## config.mk

```make
export PLATFORM = ihp-sg13g2
export DESIGN_NAME = ascon_squeeze_ctrl
export DESIGN_NICKNAME = d
export VERILOG_FILES = /design/src/rtl/ascon_pkg.sv /design/src/rtl/ascon_beat_slicer.sv /design/src/rtl/ascon_squeeze_ctrl.sv
export SDC_FILE = /design/constraint.sdc
export NUM_CORES = 1
export LEC_CHECK = 0
export BUFFER_PORTS_ARGS = -buffer_cell sg13g2_buf_2
export CORE_MARGIN = 20
export CORE_UTILIZATION = 58
export CTS_CLUSTER_DIAMETER = 100
export DETAILED_ROUTE_END_ITERATION = 8
export PLACE_DENSITY = 0.88
export SLEW_MARGIN = 30
export SYNTH_ARGS = -nofsm -noshare
export SYNTH_HDL_FRONTEND = slang
export SYNTH_SLANG_ARGS = --single-unit
```

## constraint.sdc

```tcl
create_clock -name clk -period 4.85 [get_ports clk]
set_clock_uncertainty 0.2 [all_clocks]
set_input_delay 1.2125 -clock clk [delete_from_list [all_inputs] [get_ports clk]]
set_output_delay 1.2125 -clock clk [all_outputs]
set_load 0.05 [all_outputs]
```

## src/rtl/ascon_pkg.sv

```systemverilog
// Shared types and helpers for the Ascon squeeze-phase datapath.
// Holds the squeeze FSM state type, the rate width in bytes and the
// final-beat byte-valid mask helper used by ascon_squeeze_ctrl.
package ascon_pkg;

  typedef enum logic [2:0] {
    SQ_IDLE,
    SQ_LOAD,
    SQ_EMIT,
    SQ_PERM,
    SQ_DONE
  } squeeze_state_t;

  localparam int ASCON_RATE_BYTES = 8;

  // Byte-valid mask for a beat: the low remSat lanes are valid, capped at outBytes lanes.
  // Callers pass remSat = remaining bytes when that is below the beat width,
  // otherwise the beat width itself (giving an all-ones mask).
  function automatic logic [ASCON_RATE_BYTES-1:0] ascon_final_keep(
    input logic [3:0] remSat,
    input int         outBytes
  );
    logic [ASCON_RATE_BYTES-1:0] keep;
    keep = '0;
    for (int i = 0; i < ASCON_RATE_BYTES; i++) begin
      keep[i] = (i < int'(remSat)) && (i < outBytes);
    end
    return keep;
  endfunction

endpackage

```

## src/rtl/ascon_beat_slicer.sv

```systemverilog
// Selects one OUT_BYTES-wide beat out of the 64-bit rate hold register.
// Beat k carries hold bytes [k*OUT_BYTES +: OUT_BYTES], little-endian.
module ascon_beat_slicer
  import ascon_pkg::*;
#(
  parameter int OUT_BYTES = 8,
  parameter int IDX_W     = 1
) (
  input  logic [63:0]            hold_i,
  input  logic [IDX_W-1:0]       idx_i,
  output logic [8*OUT_BYTES-1:0] data_o
);

  localparam int BEATS = ASCON_RATE_BYTES / OUT_BYTES;

  // Beat mux: beat 0 is the default, higher beats override on an index match
  always_comb begin
    data_o = hold_i[8*OUT_BYTES-1:0];
    for (int b = 1; b < BEATS; b++) begin
      if (idx_i == IDX_W'(b)) begin
        data_o = hold_i[b*8*OUT_BYTES +: 8*OUT_BYTES];
      end
    end
  end

endmodule

```

## src/rtl/ascon_squeeze_ctrl.sv

```systemverilog
// Squeeze-phase controller for Ascon-Hash256 / XOF128 / CXOF128.
// Slices each 64-bit rate word into OUT_BYTES beats on an AXI4-Stream master,
// requests p^12 between rate blocks, and ends on an exact byte count or, in
// continuous mode (len_i == 0), on abort_i.
// Optional feature: define ASCON_SQUEEZE_BYTECNT_EN to add byte_count_o.
module ascon_squeeze_ctrl
  import ascon_pkg::*;
#(
  parameter int OUT_BYTES = 8,
  parameter int LEN_W     = 32
) (
  input  logic                   clk,
  input  logic                   rst,
  input  logic                   start_i,
  input  logic [LEN_W-1:0]       len_i,
  input  logic                   abort_i,
  output logic                   busy_o,
  output logic                   done_o,
  input  logic [63:0]            rate_i,
  input  logic                   ascon_ready_i,
  output logic                   start_perm_o,
  output logic [8*OUT_BYTES-1:0] m_axis_tdata_o,
  output logic [OUT_BYTES-1:0]   m_axis_tkeep_o,
  output logic                   m_axis_tlast_o,
  output logic                   m_axis_tvalid_o,
  input  logic                   m_axis_tready_i
`ifdef ASCON_SQUEEZE_BYTECNT_EN
  ,
  output logic [63:0]            byte_count_o
`endif
);

  localparam int BEATS = ASCON_RATE_BYTES / OUT_BYTES;
  localparam int IDX_W = (BEATS > 1) ? $clog2(BEATS) : 1;
  localparam logic [IDX_W-1:0] LAST_IDX = IDX_W'(BEATS - 1);
  localparam logic [LEN_W-1:0] OB_LEN   = LEN_W'(OUT_BYTES);

  squeeze_state_t state_q, state_d;
  logic [LEN_W-1:0] rem_q, rem_d;
  logic             cont_q, cont_d;
  logic             abortPend_q, abortPend_d;
  logic [63:0]      hold_q, hold_d;
  logic [IDX_W-1:0] idx_q, idx_d;
  logic             permWait_q, permWait_d;
  logic             beatShown_q, beatShown_d;
  logic             shownLast_q, shownLast_d;

  logic                        emitting;
  logic                        handshake;
  logic                        remBelow;
  logic                        beatLast;
  logic                        startPerm;
  logic [3:0]                  remSat;
  logic [ASCON_RATE_BYTES-1:0] keepWide;
  logic [8*OUT_BYTES-1:0]      sliceData;

  ascon_beat_slicer #(
    .OUT_BYTES (OUT_BYTES),
    .IDX_W     (IDX_W)
  ) u_slicer (
    .hold_i (hold_q),
    .idx_i  (idx_q),
    .data_o (sliceData)
  );

  // Beat attributes: a stalled beat keeps the tlast it was first shown with,
  // so a late abort only marks the next freshly presented beat
  always_comb begin
    emitting  = (state_q == SQ_EMIT);
    handshake = emitting && m_axis_tready_i;
    remBelow  = (rem_q < OB_LEN);
    if (cont_q) begin
      beatLast = beatShown_q ? shownLast_q : abortPend_q;
      remSat   = 4'(OUT_BYTES);
    end else begin
      beatLast = (rem_q <= OB_LEN);
      remSat   = remBelow ? rem_q[3:0] : 4'(OUT_BYTES);
    end
    keepWide = ascon_final_keep(remSat, OUT_BYTES);
  end

  // Next-state logic for the squeeze FSM and its datapath registers
  always_comb begin
    state_d     = state_q;
    rem_d       = rem_q;
    cont_d      = cont_q;
    abortPend_d = abortPend_q;
    hold_d      = hold_q;
    idx_d       = idx_q;
    permWait_d  = permWait_q;
    beatShown_d = beatShown_q;
    shownLast_d = shownLast_q;
    startPerm   = 1'b0;

    if (abort_i && cont_q && (state_q != SQ_IDLE) && (state_q != SQ_DONE)) begin
      abortPend_d = 1'b1;
    end

    unique case (state_q)
      SQ_IDLE: begin
        if (start_i) begin
          rem_d       = len_i;
          cont_d      = (len_i == '0);
          abortPend_d = 1'b0;
          state_d     = SQ_LOAD;
        end
      end
      SQ_LOAD: begin
        hold_d      = rate_i;
        idx_d       = '0;
        beatShown_d = 1'b0;
        state_d     = SQ_EMIT;
      end
      SQ_EMIT: begin
        if (handshake) begin
          beatShown_d = 1'b0;
          if (!cont_q) begin
            rem_d = rem_q - (remBelow ? rem_q : OB_LEN);
          end
          if (beatLast) begin
            state_d = SQ_DONE;
          end else if (idx_q == LAST_IDX) begin
            state_d = SQ_PERM;
          end else begin
            idx_d = idx_q + IDX_W'(1);
          end
        end else begin
          beatShown_d = 1'b1;
          shownLast_d = beatLast;
        end
      end
      SQ_PERM: begin
        if (!permWait_q) begin
          startPerm  = 1'b1;
          permWait_d = 1'b1;
        end else if (ascon_ready_i) begin
          permWait_d = 1'b0;
          state_d    = SQ_LOAD;
        end
      end
      SQ_DONE: begin
        cont_d      = 1'b0;
        abortPend_d = 1'b0;
        state_d     = SQ_IDLE;
      end
      default: state_d = SQ_IDLE;
    endcase
  end

  // State and datapath registers with synchronous reset
  always_ff @(posedge clk) begin
    if (rst) begin
      state_q     <= SQ_IDLE;
      rem_q       <= '0;
      cont_q      <= 1'b0;
      abortPend_q <= 1'b0;
      hold_q      <= '0;
      idx_q       <= '0;
      permWait_q  <= 1'b0;
      beatShown_q <= 1'b0;
      shownLast_q <= 1'b0;
    end else begin
      state_q     <= state_d;
      rem_q       <= rem_d;
      cont_q      <= cont_d;
      abortPend_q <= abortPend_d;
      hold_q      <= hold_d;
      idx_q       <= idx_d;
      permWait_q  <= permWait_d;
      beatShown_q <= beatShown_d;
      shownLast_q <= shownLast_d;
    end
  end

  // Output decode; stream fields are forced to zero outside EMIT
  always_comb begin
    busy_o          = (state_q != SQ_IDLE);
    done_o          = (state_q == SQ_DONE);
    start_perm_o    = startPerm;
    m_axis_tvalid_o = emitting;
    m_axis_tlast_o  = emitting && beatLast;
    m_axis_tdata_o  = emitting ? sliceData : '0;
    m_axis_tkeep_o  = emitting ? keepWide[OUT_BYTES-1:0] : '0;
  end

`ifdef ASCON_SQUEEZE_BYTECNT_EN
  logic [63:0] byteCount_q;

  // Running total of delivered bytes, restarted whenever a new squeeze is accepted
  always_ff @(posedge clk) begin
    if (rst) begin
      byteCount_q <= '0;
    end else if ((state_q == SQ_IDLE) && start_i) begin
      byteCount_q <= '0;
    end else if (handshake) begin
      byteCount_q <= byteCount_q + 64'($countones(m_axis_tkeep_o));
    end
  end

  assign byte_count_o = byteCount_q;
`endif

endmodule

```

## ihp-sg13g2_excerpts/config.mk

```make
# Some lines of ihp-sg13g2/config.mk
# A value set with ?= is a default, which the design's own settings replace.
export DONT_USE_CELLS += \
sg13g2_lgcp_1 \
sg13g2_sighold \
sg13g2_slgcp_1 \
sg13g2_dfrbp_2
export MIN_ROUTING_LAYER    ?= Metal2
export MAX_ROUTING_LAYER    ?= Metal5
```

## ihp-sg13g2_excerpts/tech.lef

```lef
# Some lines of ihp-sg13g2/lef/sg13g2_tech.lef
LAYER Metal1
  TYPE ROUTING ;
  DIRECTION HORIZONTAL ;
  PITCH 0.42 ;
  WIDTH 0.16 ;
END Metal1
LAYER Metal2
  TYPE ROUTING ;
  DIRECTION VERTICAL ;
  PITCH 0.48 ;
  WIDTH 0.20 ;
END Metal2
LAYER Metal3
  TYPE ROUTING ;
  DIRECTION HORIZONTAL ;
  PITCH 0.42 ;
  WIDTH 0.20 ;
END Metal3
LAYER Metal4
  TYPE ROUTING ;
  DIRECTION VERTICAL ;
  PITCH 0.48 ;
  WIDTH 0.20 ;
END Metal4
LAYER Metal5
  TYPE ROUTING ;
  DIRECTION HORIZONTAL ;
  PITCH 0.42 ;
  WIDTH 0.20 ;
END Metal5
# Some lines of ihp-sg13g2/lef/sg13g2_stdcell.lef
SITE CoreSite
  CLASS CORE ;
  SIZE 0.48 BY 3.78 ;
END CoreSite
```

## ihp-sg13g2_excerpts/setRC.tcl

```tcl
# Some lines of ihp-sg13g2/setRC.tcl
# kohm/um and pF/um, for estimates until the routed wires are extracted.
set_layer_rc -layer Metal2 -resistance 2.53519E-03 -capacitance 1.69121E-04
set_layer_rc -layer Metal3 -resistance 1.54329E-03 -capacitance 1.82832E-04
set_layer_rc -layer Metal4 -resistance 6.31424E-04 -capacitance 1.66454E-04
set_layer_rc -layer Metal5 -resistance 6.84051E-04 -capacitance 8.57431E-05
set_wire_rc -signal -resistance 2.07259E-03 -capacitance 1.73072E-04
set_wire_rc -clock -resistance 2.48603E-03 -capacitance 1.44812E-04
```

## ihp-sg13g2_excerpts/cells.lib

```liberty
/* Excerpt of the cell library that the flow read, with its values unchanged. It holds, for a
   selection of cell families, the type with the most total area after synthesis (run 1). It also
   covers part of the worst setup path after layout (run 1). Some of that path's arcs have their
   delay table, in full. The other tables are samples, cut to their first index points. Everything
   else is left out. */
/* ihp-sg13g2/lib/sg13g2_stdcell_typ_1p20V_25C.lib */
library (sg13g2_stdcell_typ_1p20V_25C) {
  delay_model : table_lookup;
  capacitive_load_unit (1,pf);
  leakage_power_unit : "1pW";
  time_unit : "1ns";
  voltage_unit : "1V";
  nom_temperature : 25;
  nom_voltage : 1.2;
  operating_conditions (sg13g2_stdcell_typ_1p20V_25C) {
    process : 1;
    temperature : 25;
    voltage : 1.2;
  }
  power_lut_template (POWER_7x7ds1) {
    variable_1 : input_transition_time;
    variable_2 : total_output_net_capacitance;
  }
  lu_table_template (TIMING_DELAY_7x7ds1) {
    variable_1 : input_net_transition;
    variable_2 : total_output_net_capacitance;
  }
  power_lut_template (passive_POWER_7x1ds1) {
    variable_1 : input_transition_time;
  }
  cell (sg13g2_a21oi_1) {
    area : 9.072;
    cell_leakage_power : 114.477;
    pin (Y) {
      direction : "output";
      function : "!((A1*A2)+B1)";
      timing () {
        related_pin : "A1";
        timing_sense : negative_unate;
        timing_type : combinational;
        cell_fall (TIMING_DELAY_7x7ds1) {
          index_1 ("0.0186, 0.0966, 0.174, 0.3294, 0.6408, 1.263, 2.5074");
          index_2 ("0.001, 0.0234, 0.039, 0.0648, 0.108, 0.18, 0.3");
          values ( \
            "0.0394872, 0.134277, 0.198303, 0.303911, 0.480465, 0.77393, 1.26324", \
            "0.0686326, 0.176287, 0.240891, 0.346468, 0.522885, 0.816986, 1.30587", \
            "0.0868663, 0.213236, 0.281434, 0.38842, 0.564757, 0.85844, 1.34795", \
            "0.112125, 0.271752, 0.351187, 0.467424, 0.647851, 0.941855, 1.43065", \
            "0.147382, 0.359059, 0.459309, 0.598676, 0.801644, 1.10879, 1.59943", \
            "0.194549, 0.483526, 0.615471, 0.796653, 1.04631, 1.40214, 1.92879", \
            "0.256659, 0.649864, 0.832757, 1.07519, 1.40579, 1.85542, 2.48437" \
          );
        }
      }
    }
    pin (A1) {
      direction : "input";
      capacitance : 0.00301392;
    }
    pin (A2) {
      direction : "input";
      capacitance : 0.00304949;
    }
    pin (B1) {
      direction : "input";
      capacitance : 0.00287829;
    }
  }
  cell (sg13g2_and2_1) {
    area : 9.072;
    cell_leakage_power : 137.61;
    pin (X) {
      direction : "output";
      function : "(A*B)";
    }
    pin (A) {
      direction : "input";
      capacitance : 0.00254256;
    }
    pin (B) {
      direction : "input";
      capacitance : 0.00253612;
    }
  }
  cell (sg13g2_dfrbpq_1) {
    area : 48.9888;
    cell_leakage_power : 510.516;
    pin (Q) {
      direction : "output";
      function : "IQ";
      timing () {
        related_pin : "CLK";
        timing_sense : non_unate;
        timing_type : rising_edge;
        cell_fall (TIMING_DELAY_7x7ds1) {
          index_1 ("0.0186, 0.0966, 0.174, 0.3294, 0.6408, 1.263, 2.5074");
          index_2 ("0.001, 0.0234, 0.039, 0.0648, 0.108, 0.18, 0.3");
          values ( \
            "0.154285, 0.209118, 0.243731, 0.300859, 0.396453, 0.555453, 0.820278", \
            "0.191894, 0.246853, 0.281603, 0.338701, 0.434144, 0.593605, 0.857955", \
            "0.217177, 0.272107, 0.306819, 0.363899, 0.459339, 0.618299, 0.883161", \
            "0.253708, 0.308658, 0.343414, 0.400468, 0.495945, 0.654813, 0.919667", \
            "0.304544, 0.359502, 0.394272, 0.451322, 0.546755, 0.705678, 0.97054", \
            "0.373717, 0.428682, 0.463415, 0.520528, 0.615938, 0.774976, 1.03977", \
            "0.460282, 0.51517, 0.549932, 0.607023, 0.702482, 0.861511, 1.12629" \
          );
        }
      }
    }
    pin (CLK) {
      direction : "input";
      capacitance : 0.00276968;
      internal_power () {
        rise_power (passive_POWER_7x1ds1) {
          index_1 ("0.0186, 0.0966");
          values ( \
            "0.0110468, 0.0106605" \
          );
        }
      }
    }
    pin (D) {
      direction : "input";
      capacitance : 0.00141962;
    }
    pin (RESET_B) {
      direction : "input";
      capacitance : 0.00508666;
    }
    ff (IQ,IQN) {
      clear : "RESET_B'";
      clocked_on : "CLK";
      next_state : "D";
    }
  }
  cell (sg13g2_nand2_1) {
    area : 7.2576;
    cell_leakage_power : 81.2456;
    pin (Y) {
      direction : "output";
      function : "!(A*B)";
      internal_power () {
        related_pin : "B";
        rise_power (POWER_7x7ds1) {
          index_1 ("0.0186, 0.0966, 0.174");
          index_2 ("0.001, 0.0234");
          values ( \
            "0.00191815, 0.00206323", \
            "0.00176814, 0.00192937", \
            "0.00188254, 0.00186873" \
          );
        }
      }
    }
    pin (A) {
      direction : "input";
      capacitance : 0.00288593;
    }
    pin (B) {
      direction : "input";
      capacitance : 0.00297812;
    }
  }
  cell (sg13g2_or3_2) {
    area : 14.5152;
    pin (X) {
      direction : "output";
      function : "(A+B+C)";
      timing () {
        related_pin : "C";
        timing_sense : positive_unate;
        timing_type : combinational;
        cell_fall (TIMING_DELAY_7x7ds1) {
          index_1 ("0.0186, 0.0966, 0.174, 0.3294, 0.6408, 1.263, 2.5074");
          index_2 ("0.001, 0.0468, 0.078, 0.1296, 0.216, 0.36, 0.6");
          values ( \
            "0.14715, 0.238257, 0.279294, 0.340483, 0.438591, 0.598889, 0.86539", \
            "0.176926, 0.267841, 0.309214, 0.370601, 0.46869, 0.629068, 0.895195", \
            "0.204113, 0.29589, 0.336976, 0.398735, 0.496968, 0.657509, 0.925375", \
            "0.248011, 0.342316, 0.383738, 0.445965, 0.544819, 0.705832, 0.972236", \
            "0.312144, 0.412089, 0.45431, 0.516736, 0.615186, 0.776284, 1.04263", \
            "0.394661, 0.50913, 0.552469, 0.617019, 0.712587, 0.872706, 1.13856", \
            "0.506949, 0.639821, 0.688314, 0.752884, 0.856087, 1.0158, 1.28081" \
          );
        }
      }
    }
    pin (A) {
      direction : "input";
      capacitance : 0.00258569;
    }
    pin (B) {
      direction : "input";
      capacitance : 0.00252154;
    }
    pin (C) {
      direction : "input";
      capacitance : 0.00239671;
    }
  }
}
```

**The excerpt's cells in the synthesized netlist (run 1)**

Cells by type:

| cell | count | total area (sq um) |
|---|---|---|
| dfrbpq_1 | 104 | 5094.8 |
| nand2_1 | 151 | 1095.9 |
| a21oi_1 | 106 | 961.6 |
| and2_1 | 73 | 662.3 |
| or3_2 | 1 | 14.5 |
| other types (28) | 284 | 2731.7 |
| total | 719 | 10560.9 |

**Slew, load and delay along the final worst setup path (run 1)**

Loads are pin plus wire capacitance. Wire resistance can move a delay away from a plain table lookup.

- Kind: register to output
- Clock arrival at the launching flip-flop: 0.3317 ns

Arc by arc:

| cell | arc | edge in and out | wire delay to the input (ns) | slew at the input (ns) | load capacitance (pF) | cell delay (ns) | output arrival (ns) |
|---|---|---|---|---|---|---|---|
| dfrbpq_1 | CLK->Q | rise->fall | 0.0000 | 0.0385 | 0.0315 | 0.2366 | 0.5683 |
| nor4_2 | A->Y | fall->rise | 0.0002 | 0.1019 | 0.0245 | 0.2791 | 0.8476 |
| nand4_1 | C->Y | rise->fall | 0.0002 | 0.2561 | 0.0348 | 0.4295 | 1.2773 |
| or3_2 | C->X | fall->fall | 0.0005 | 0.4074 | 0.0325 | 0.3294 | 1.6072 |
| nor3_1 | C->Y | fall->rise | 0.0007 | 0.0959 | 0.0155 | 0.2128 | 1.8207 |
| a21oi_1 | A1->Y | rise->fall | 0.0001 | 0.2273 | 0.0052 | 0.1214 | 1.9422 |
| buf_2 | A->X | fall->fall | 0.0000 | 0.0832 | 0.0565 | 0.1638 | 2.1060 |

- Arrival: 2.1072 ns
- Required time: 3.4375 ns
- Setup slack: 1.3302 ns

==> results of run 1 <==
per-stage QoR:
step | hold WS, ns | cells | util | setup slack (ns)
floorplan | 0.0728 | 822 | - | 1.99
global placement | 0.0853 | 1005 | 0.747 | 1.82
detailed placement | 0.0894 | 1005 | 0.747 | 1.74
CTS | 0.0998 | 1030 | 0.772 | 1.38
global route | 0.115 | 1030 | 0.772 | 1.18
finish | 0.0971 | 1030 | 0.772 | 1.33
flip-flops by register name, summed over array words and instances (netlist names):
| register | count |
|---|---|
| rem_q | 32 |
| state_q | 3 |
| permWait_q | 1 |
| abortPend_q | 1 |
| cont_q | 1 |
| hold_q | 64 |
| beatShown_q | 1 |
| shownLast_q | 1 |
placed cells by master (no fill, tap or decap), drive strengths merged, types with 18 or more instances in the layout:
cell type  instances
buf              257
nand2            151
a21oi            108
dfrbpq           104
tiehi            104
and2              73
nor2              39
o21ai             34
nand3             22
a22oi             20
nor4              20
inv               19
nor3              18
power by group:
part           total (W)  switching [W]  internal [W]
clock network   0.000476       0.000221      0.000254
registers        0.00138      0.0000607       0.00132
logic           0.000635       0.000423      0.000211
cell type report:
class / instances / area [um2] / share of cell area
Multi-Input combinational cell: 546 / 4920 / 0.369
Sequential cell: 104 / 5090 / 0.382
Clock inverter: 8 / 43.5 / 0.00327
Inverter: 11 / 61.7 / 0.00463
Clock buffer: 17 / 392 / 0.0294
Timing Repair Buffer: 240 / 2060 / 0.155
Tie cell: 104 / 755 / 0.0566
cells by family (layout without fill, tap and decap cells):
group | Yosys count | after routing | synth area share
other cells | 1 | 104 | 0.000687
flops | 104 | 104 | 0.482
simple gates | 370 | 370 | 0.304
buf+inv | 68 | 276 | 0.0512
compound gates | 174 | 174 | 0.159
mux | 2 | 2 | 0.00344
layer usage:
metal	routed length, um	part of all wire
Metal5	0	0
Metal4	1320	0.052
Metal3	11300	0.45
Metal2	12800	0.50
worst reg2reg max path, stage by stage (launching register included):
cell,delay [ns]
dfrbpq_1,0.24
nor2b_1,0.12
nand2_1,0.12
inv_2,0.10
buf_1,0.17
buf_1,0.20
buf_1,0.20
buf_1,0.21
nand4_1,0.16
a21o_1,0.16
a21oi_2,0.07
worst paths after layout:
| check | startpoint | to | slack [ns] | depth (start not counted) |
|---|---|---|---|---|
| hold / removal | hold_q[30] | hold_q[30] | 0.1 | 2 |
| setup / recovery | rem_q[3] | m_axis_tkeep_o[2] | 1.33 | 6 |
| hold reg to reg | hold_q[30] | hold_q[30] | 0.1 | 2 |
| setup reg to reg | state_q[2] | rem_q[30] | 2.79 | 10 |
==> results.json, run 1 <==
{
  "syn_avg_cell_area_um2": 14.7,
  "peakVddDrop_uv": 2710,
  "antenna_cells": 0,
  "synth_top_area_frac": 0.482,
  "crit_path_start_kind": "flip-flop",
  "core_area_um2": 17300,
  "cp-end-kind": "primary output",
  "slowest_delay_ns": 0.43,
  "fillers": 770,
  "finalHoldViolations": 0,
  "io_buffers": 178,
  "min_path_type": "reg -> reg",
  "routedWlPerCell_um": 24.7,
  "drive_gt1_frac": 0.201,
  "rsz0062_at_grt": "no",
  "stdcell_area_um2": 13300,
  "start_util": 0.611,
  "path_buf_inv": 1,
  "crit_required_ns": 3.44,
  "numCtsBuffers": 17,
  "drv_fanout": 1,
  "dr.pass1.iters": 4,
  "setup_viol": 0,
  "antenna_found_initial": 0,
  "grt-busiest-layer": "Metal2",
  "via_count": 5975,
  "leakage_nw": 319,
  "maxSlewViolCount": 0,
  "final.setup.tns_ns": 0,
  "taps": 0,
  "synth-seq-area-share": 0.482,
  "synth_flop_cell": "dfrbpq_1",
  "die_area_um2": 30600,
  "maxCapViolCount": 0,
  "synth_common_cells": "151 x nand2_1, 106 x a21oi_1, 104 x dfrbpq_1",
  "vias_per_cell": 5.80,
  "cts_sinks": 104,
  "cp_top_family": "simple AND/OR/NAND/NOR gates",
  "syn2layout_area_growth_pct": 26.2,
  "cts_setup_buffers": 0,
  "track_usage": 0.111,
  "synthTopCellsByArea": "dfrbpq_1 48%, nand2_1 10%, a21oi_1 9.1%",
  "finalNetCount": 1126,
  "grt_pass1_wl_um": 39700,
  "p_total_w": 0.00249,
  "use_metal3": 0.174,
  "synthCells": 719,
  "crit_type": "reg -> out",
  "ys_warn_count": 1,
  "route.detailed.drc": 0,
  "fin_crit_ns": 3.52,
  "place_hpwl_um": 20800,
  "clk_latency_ns": 0.33,
  "power_density_nw_per_um2": 187,
  "die_y_um": 175,
  "ant_nets": 0,
  "cts_tree": "built",
  "die_w_um": 175,
  "synth_top_cell_by_area": "dfrbpq_1",
  "worstPathMaxFanout": 7,
  "cts.clk_slew.worst_paths_ns": 0.04,
  "crit_chain": "nor4_2 -> nand4_1 -> or3_2 -> nor3_1 -> a21oi_1 -> buf_2",
  "ys_ff_latch": 104,
  "fmax_mhz": 284,
  "cp_slowest_cell": "nand4_1",
  "synth_area_um2": 10600,
  "dpl_cell_area_um2": 12900,
  "wl_um": 25400,
  "grt-ovfl-total": 0,
  "gp_congestion": 0.607,
  "grt_pass1_vias": 6176,
  "std_cell_rows": 34,
  "failed_checks": "max-fanout violations",
  "grt_start_max_net_pins": 17,
  "clockBufferDepth": 2,
  "worst_slew_pin_slew_ns": 0.407,
  "yosysMostFrequentCell": "nand2_1",
  "yosysUniqueCellTypes": 33,
  "gr-usage-metal2": 0.274,
  "h-tree-depth": 4,
  "use_metal4": 0.00647,
  "maxSlewHeadroom": 0.838,
  "drt_iter0_markers": 347,
  "period_share": 0.726,
  "ios": 179,
  "ctsResizeCount": 0,
  "status": "complete, but fails checks",
  "ctsRootBufferMaster": "buf_4",
  "cp.arrival_ns": 2.11,
  "ctsHoldBuffers": 0
}
(Power assumes the default switching activity.)
==> run 2, diff against run 1 <==
Settings changed: CORE_UTILIZATION 58 to 49, PLACE_DENSITY 0.88 to 0.79.
Clock period 4.85 ns to 3.1 ns, I/O delays scaled along.
==> run 2 against run 1 <==
The run still ends with max-fanout violations unresolved. Sequential cell count unchanged. Largest power group unchanged. Worst hold slack got worse by 0.0014 ns. Highest routed layer unchanged. Die area increased by 14%. Global-route usage fell by 1.2 points. Register-to-register slack worse by 1.8 ns. Wire length increased by 0.37%. Core utilization decreased by 12 points.
==> results.json, run 2 (synthesis gave the netlist of run 1 again) <==
{
  "status": "complete, but fails checks",
  "failed_checks": "max-fanout violations",
  "grt_pass1_wl_um": 39100,
  "dr_wl_metal4_um": 1070,
  "cts_setup_buffers": 0,
  "min_path_type": "reg -> reg",
  "cts_tree": "built",
  "maxSlewViolCount": 0,
  "syn2layout_area_growth_pct": 30.1,
  "die_y_um": 187,
  "cp.arrival_ns": 1.82,
  "route.detailed.drc": 0,
  "stdcell_area_um2": 13700,
  "peakVddDrop_uv": 4820,
  "setup_viol": 0,
  "grt_start_max_net_pins": 17,
  "fmax_mhz": 357,
  "start_util": 0.502,
  "setup_ws_ns": 0.303,
  "crit_type": "reg -> out",
  "cp_slowest_cell": "nor4_2",
  "gp_congestion": 0.582,
  "cts.clk_slew.worst_paths_ns": 0.03,
  "routedWlPerCell_um": 24.6,
  "crit_path_start_kind": "flip-flop",
  "antenna_cells": 0,
  "wl_metal3_um": 11400,
  "wl_um": 25500,
  "cts_sinks": 104,
  "period_share": 0.902,
  "io_buffers": 178,
  "rsz0062_at_grt": "no",
  "ios": 179,
  "core_area_um2": 21000,
  "ant_nets": 0,
  "taps": 0,
  "fin_crit_ns": 2.80,
  "crit_required_ns": 2.12,
  "ctsRootBufferMaster": "buf_8",
  "grt-ovfl-total": 0,
  "dpl_cell_area_um2": 12900,
  "ctsHoldBuffers": 0,
  "ctsResizeCount": 0,
  "finalNetCount": 1132,
  "dr.pass1.iters": 4,
  "slowest_delay_ns": 0.28,
  "largest_register_ffs": 64,
  "path_buf_inv": 2,
  "drive_gt1_frac": 0.201,
  "vias_per_cell": 5.59,
  "drt_iter0_markers": 291,
  "layout_common_cells": "178 x buf_2, 151 x nand2_1, 106 x a21oi_1",
  "crit_chain": "nor4_2 -> nand4_1 -> buf_1 -> or3_2 -> nor3_2 -> a21oi_1 -> buf_2",
  "finalHoldViolations": 0,
  "maxCapViolCount": 0,
  "die_area_um2": 34900,
  "std_cell_rows": 38,
  "top_regs": "hold_q: 64 flops, rem_q: 32 flops, state_q: 3 flops",
  "worstPathMaxFanout": 7,
  "largest_register": "hold_q",
  "cp_top_family": "simple AND/OR/NAND/NOR gates",
  "via_count": 5788,
  "final_common_cell": "buf_2",
  "h-tree-depth": 4,
  "power_density_nw_per_um2": 316,
  "fillers": 1116,
  "metal2_length_um": 13100,
  "dp_worst_setup_slack_ns": 0.466,
  "numCtsBuffers": 17,
  "worst_slew_pin_slew_ns": 0.330,
  "clk_latency_ns": 0.30,
  "grt_pass1_vias": 5865,
  "drv_fanout": 1,
  "clockBufferDepth": 2,
  "cp-end-kind": "primary output",
  "track_usage": 0.0989,
  "maxSlewHeadroom": 0.868,
  "antenna_found_initial": 0,
  "final.setup.tns_ns": 0,
  "leakage_nw": 525,
  "die_w_um": 187,
  "place_hpwl_um": 20900
}
run 2: power by group:
group	switching, W	internal (W)
clock	0.000400	0.000780
combinational	0.000662	0.000336
sequential	0.0000898	0.00207
run 2: through the flow:
step                      hold WS [ns]  total power, W  std cells   util
after floorplan                 0.0728         0.00287        822      -
after global placement          0.0849         0.00314       1011  0.615
after detailed placement        0.0885         0.00316       1011  0.615
after CTS                       0.0963         0.00435       1036  0.653
after global routing             0.106         0.00453       1036  0.653
final                           0.0957         0.00434       1036  0.653
run 2: final cells by class:
class                           instances  area [um2]  share of cell area
Clock buffer                           17         749              0.0545
Clock inverter                          8        43.5             0.00317
Tie cell                              104         755              0.0549
Multi-Input combinational cell        546        4930               0.359
Timing Repair Buffer                  246        2110               0.153
Sequential cell                       104        5090               0.371
Inverter                               11        61.7             0.00449
run 2: final timing paths:
check	from	end	slack (ns)	cells past startpoint
max	rem_q[3]	m_axis_tkeep_o[2]	0.30	7
max reg2reg	state_q[2]	rem_q[4]	1.04	9
min reg2reg	hold_q[2]	hold_q[2]	0.1	2
min	hold_q[2]	hold_q[2]	0.1	2
run 2: worst reg2reg max path, stage by stage (launching register included):
cell,delay (ns)
dfrbpq_1,0.23
nor2b_1,0.13
nand2_1,0.27
inv_2,0.17
buf_1,0.14
buf_1,0.20
nand2_1,0.24
nor2_1,0.18
nand3_1,0.12
o21ai_1,0.06
run 2: routing by layer:
layer,GRT usage,part of all wire,vias up
Metal1,-,-,3067
Metal2,0.245,0.51,2556
Metal3,0.156,0.45,165
Metal4,0.00469,0.042,0
Metal5,0,0,-
==> run 3, diff against run 2 <==
Settings changed: BUFFER_PORTS_ARGS -buffer_cell sg13g2_buf_2 to -buffer_cell sg13g2_buf_1.
==> run 3 against run 2 <==
The flow still finishes with violations (max-fanout violations). Core utilization fell by 1.5 points. Critical path depth fell by 1. Sequential power barely moved. Critical path type unchanged. Highest routed layer is now Metal5.
==> results.json, run 3 (synthesis gave the netlist of run 1 again) <==
{
  "setup_viol": 0,
  "die_y_um": 187,
  "place_inst": 1011,
  "crit_path_start_kind": "flip-flop",
  "std_cell_rows": 38,
  "ctsResizeCount": 0,
  "crit_required_ns": 2.12,
  "p_clk_frac": 0.274,
  "wl_um": 25600,
  "maxCapViolCount": 0,
  "grt_start_max_net_pins": 17,
  "cp_top_family": "simple AND/OR/NAND/NOR gates",
  "ctsHoldBuffers": 0,
  "rsz0062_at_grt": "no",
  "route.detailed.drc": 0,
  "finalHoldViolations": 0,
  "drive_gt1_frac": 0.0299,
  "cts_setup_buffers": 0,
  "fin_crit_ns": 2.88,
  "maxSlewHeadroom": 0.866,
  "power_frac_seq": 0.500,
  "path_buf_inv": 1,
  "clk_latency_ns": 0.29,
  "status": "complete, but fails checks",
  "ant_nets": 0,
  "vias_per_cell": 5.59,
  "setup_ws_ns": 0.216,
  "cts_tree": "built",
  "core_area_um2": 21000,
  "leakage_nw": 522,
  "r2r.worst_path.cells": 11,
  "cts_sinks": 104,
  "clockBufferDepth": 2,
  "worstPathMaxFanout": 5,
  "hold_depth": 2,
  "start_util": 0.502,
  "switching_share": 0.269,
  "peakVddDrop_uv": 9480,
  "die_area_um2": 34900,
  "p_comb_frac": 0.226,
  "instances_no_fill": 1036,
  "power_density_nw_per_um2": 322,
  "syn2layout_area_growth_pct": 27.0,
  "cts.clk_slew.worst_paths_ns": 0.03,
  "cp.arrival_ns": 1.91,
  "p_total_w": 0.00433,
  "numCtsBuffers": 17,
  "taps": 0,
  "worst-path-stages": 6,
  "maxSlewViolCount": 0,
  "ctsRootBufferMaster": "buf_8",
  "grt_pass1_wl_um": 39200,
  "slowest_delay_ns": 0.28,
  "cp_slowest_cell": "nor4_1",
  "drt_iter0_markers": 293,
  "final.setup.tns_ns": 0,
  "io_buffers": 178,
  "place_hpwl_um": 20900,
  "ios": 179,
  "antenna_cells": 0,
  "crit_chain": "nor4_1 -> nand3_1 -> nor4_2 -> a22oi_1 -> nor2_1 -> buf_1",
  "seq_area_um2": 5090,
  "final_common_cell": "buf_1",
  "h-tree-depth": 4,
  "top_regs": "hold_q: 64 flops, rem_q: 32 flops, state_q: 3 flops",
  "antenna_found_initial": 0,
  "intPower_w": 0.00316,
  "worst_slew_pin_slew_ns": 0.335,
  "largest_register_ffs": 64,
  "track_usage": 0.0987,
  "min_path_type": "reg -> reg",
  "drv_fanout": 1,
  "via_count": 5796,
  "dp_worst_setup_slack_ns": 0.429,
  "multiInputGateArea_um2": 4930,
  "p_sw_w": 0.00116,
  "grt-ovfl-total": 0,
  "gp_congestion": 0.584,
  "die_w_um": 187,
  "grt_pass1_vias": 5988,
  "cp-end-kind": "primary output",
  "dr.pass1.iters": 5,
  "fillers": 1175,
  "period_share": 0.930,
  "routedWlPerCell_um": 24.7,
  "largest_register": "hold_q",
  "layout_common_cells": "245 x buf_1, 151 x nand2_1, 106 x a21oi_1",
  "fmax_mhz": 347,
  "finalNetCount": 1132,
  "crit_type": "reg -> out",
  "failed_checks": "max-fanout violations"
}
-- run 3: changes by cell type in the layout (fill, tap and decap cells not counted) --
| cell | previous run | this run |
|---|---|---|
| buf_1 | 68 | 245 |
| buf_2 | 178 | 1 |
-- run 3: power by group through the flow --
stage	Sequential [W]	Clock, W	Combinational, W
6_report	0.00216	0.00118	0.000978
3_3_place_gp	0.00217	0	0.000948
4_1_cts	0.00216	0.00120	0.000965
2_1_floorplan	0.00214	0	0.000730
3_5_place_dp	0.00218	0	0.000956
5_1_grt	0.00218	0.00125	0.00108
-- run 3: per-stage QoR --
step	hold WS (ns)	cell area, um2	utilization
5_1_grt	0.104	13400	0.638
3_5_place_dp	0.0893	12600	0.600
6_report	0.0947	13400	0.638
3_3_place_gp	0.0844	12600	0.600
4_1_cts	0.0975	13400	0.638
2_1_floorplan	0.0728	11300	-
-- run 3: layout make-up --
type | count | share of cell area
clock buffer | 17 | 0.0558
timing repair buffer | 246 | 0.133
multi-input combinational | 546 | 0.367
tie | 104 | 0.0563
sequential | 104 | 0.380
inverter | 11 | 0.00460
clock inverter | 8 | 0.00325
-- run 3: worst paths after layout --
kind,startpoint,end,slack (ns)
min reg2reg,hold_q[28],hold_q[28],0.09
min,hold_q[28],hold_q[28],0.09
max,rem_q[26],m_axis_tlast_o,0.22
max reg2reg,state_q[2],rem_q[5],0.99
-- run 3: worst register-to-register path: stages (launching register included) --
cell and delay (ns):
dfrbpq_1 0.23, nor2b_1 0.12, nand2_1 0.18, inv_2 0.06, buf_1 0.14, buf_1 0.18, buf_1 0.18, buf_1 0.15
buf_1 0.21, and3_1 0.16, a21oi_1 0.04, o21ai_1 0.12
-- run 3: per-layer routing --
metal | routed length (um) | part of all wire | track usage | up-vias
Metal1 | - | - | - | 3059
Metal2 | 13100 | 0.51 | 0.240 | 2601
Metal5 | 41 | 0.0016 | 0 | -
Metal3 | 11600 | 0.45 | 0.161 | 131
Metal4 | 866 | 0.034 | 0.00261 | 5
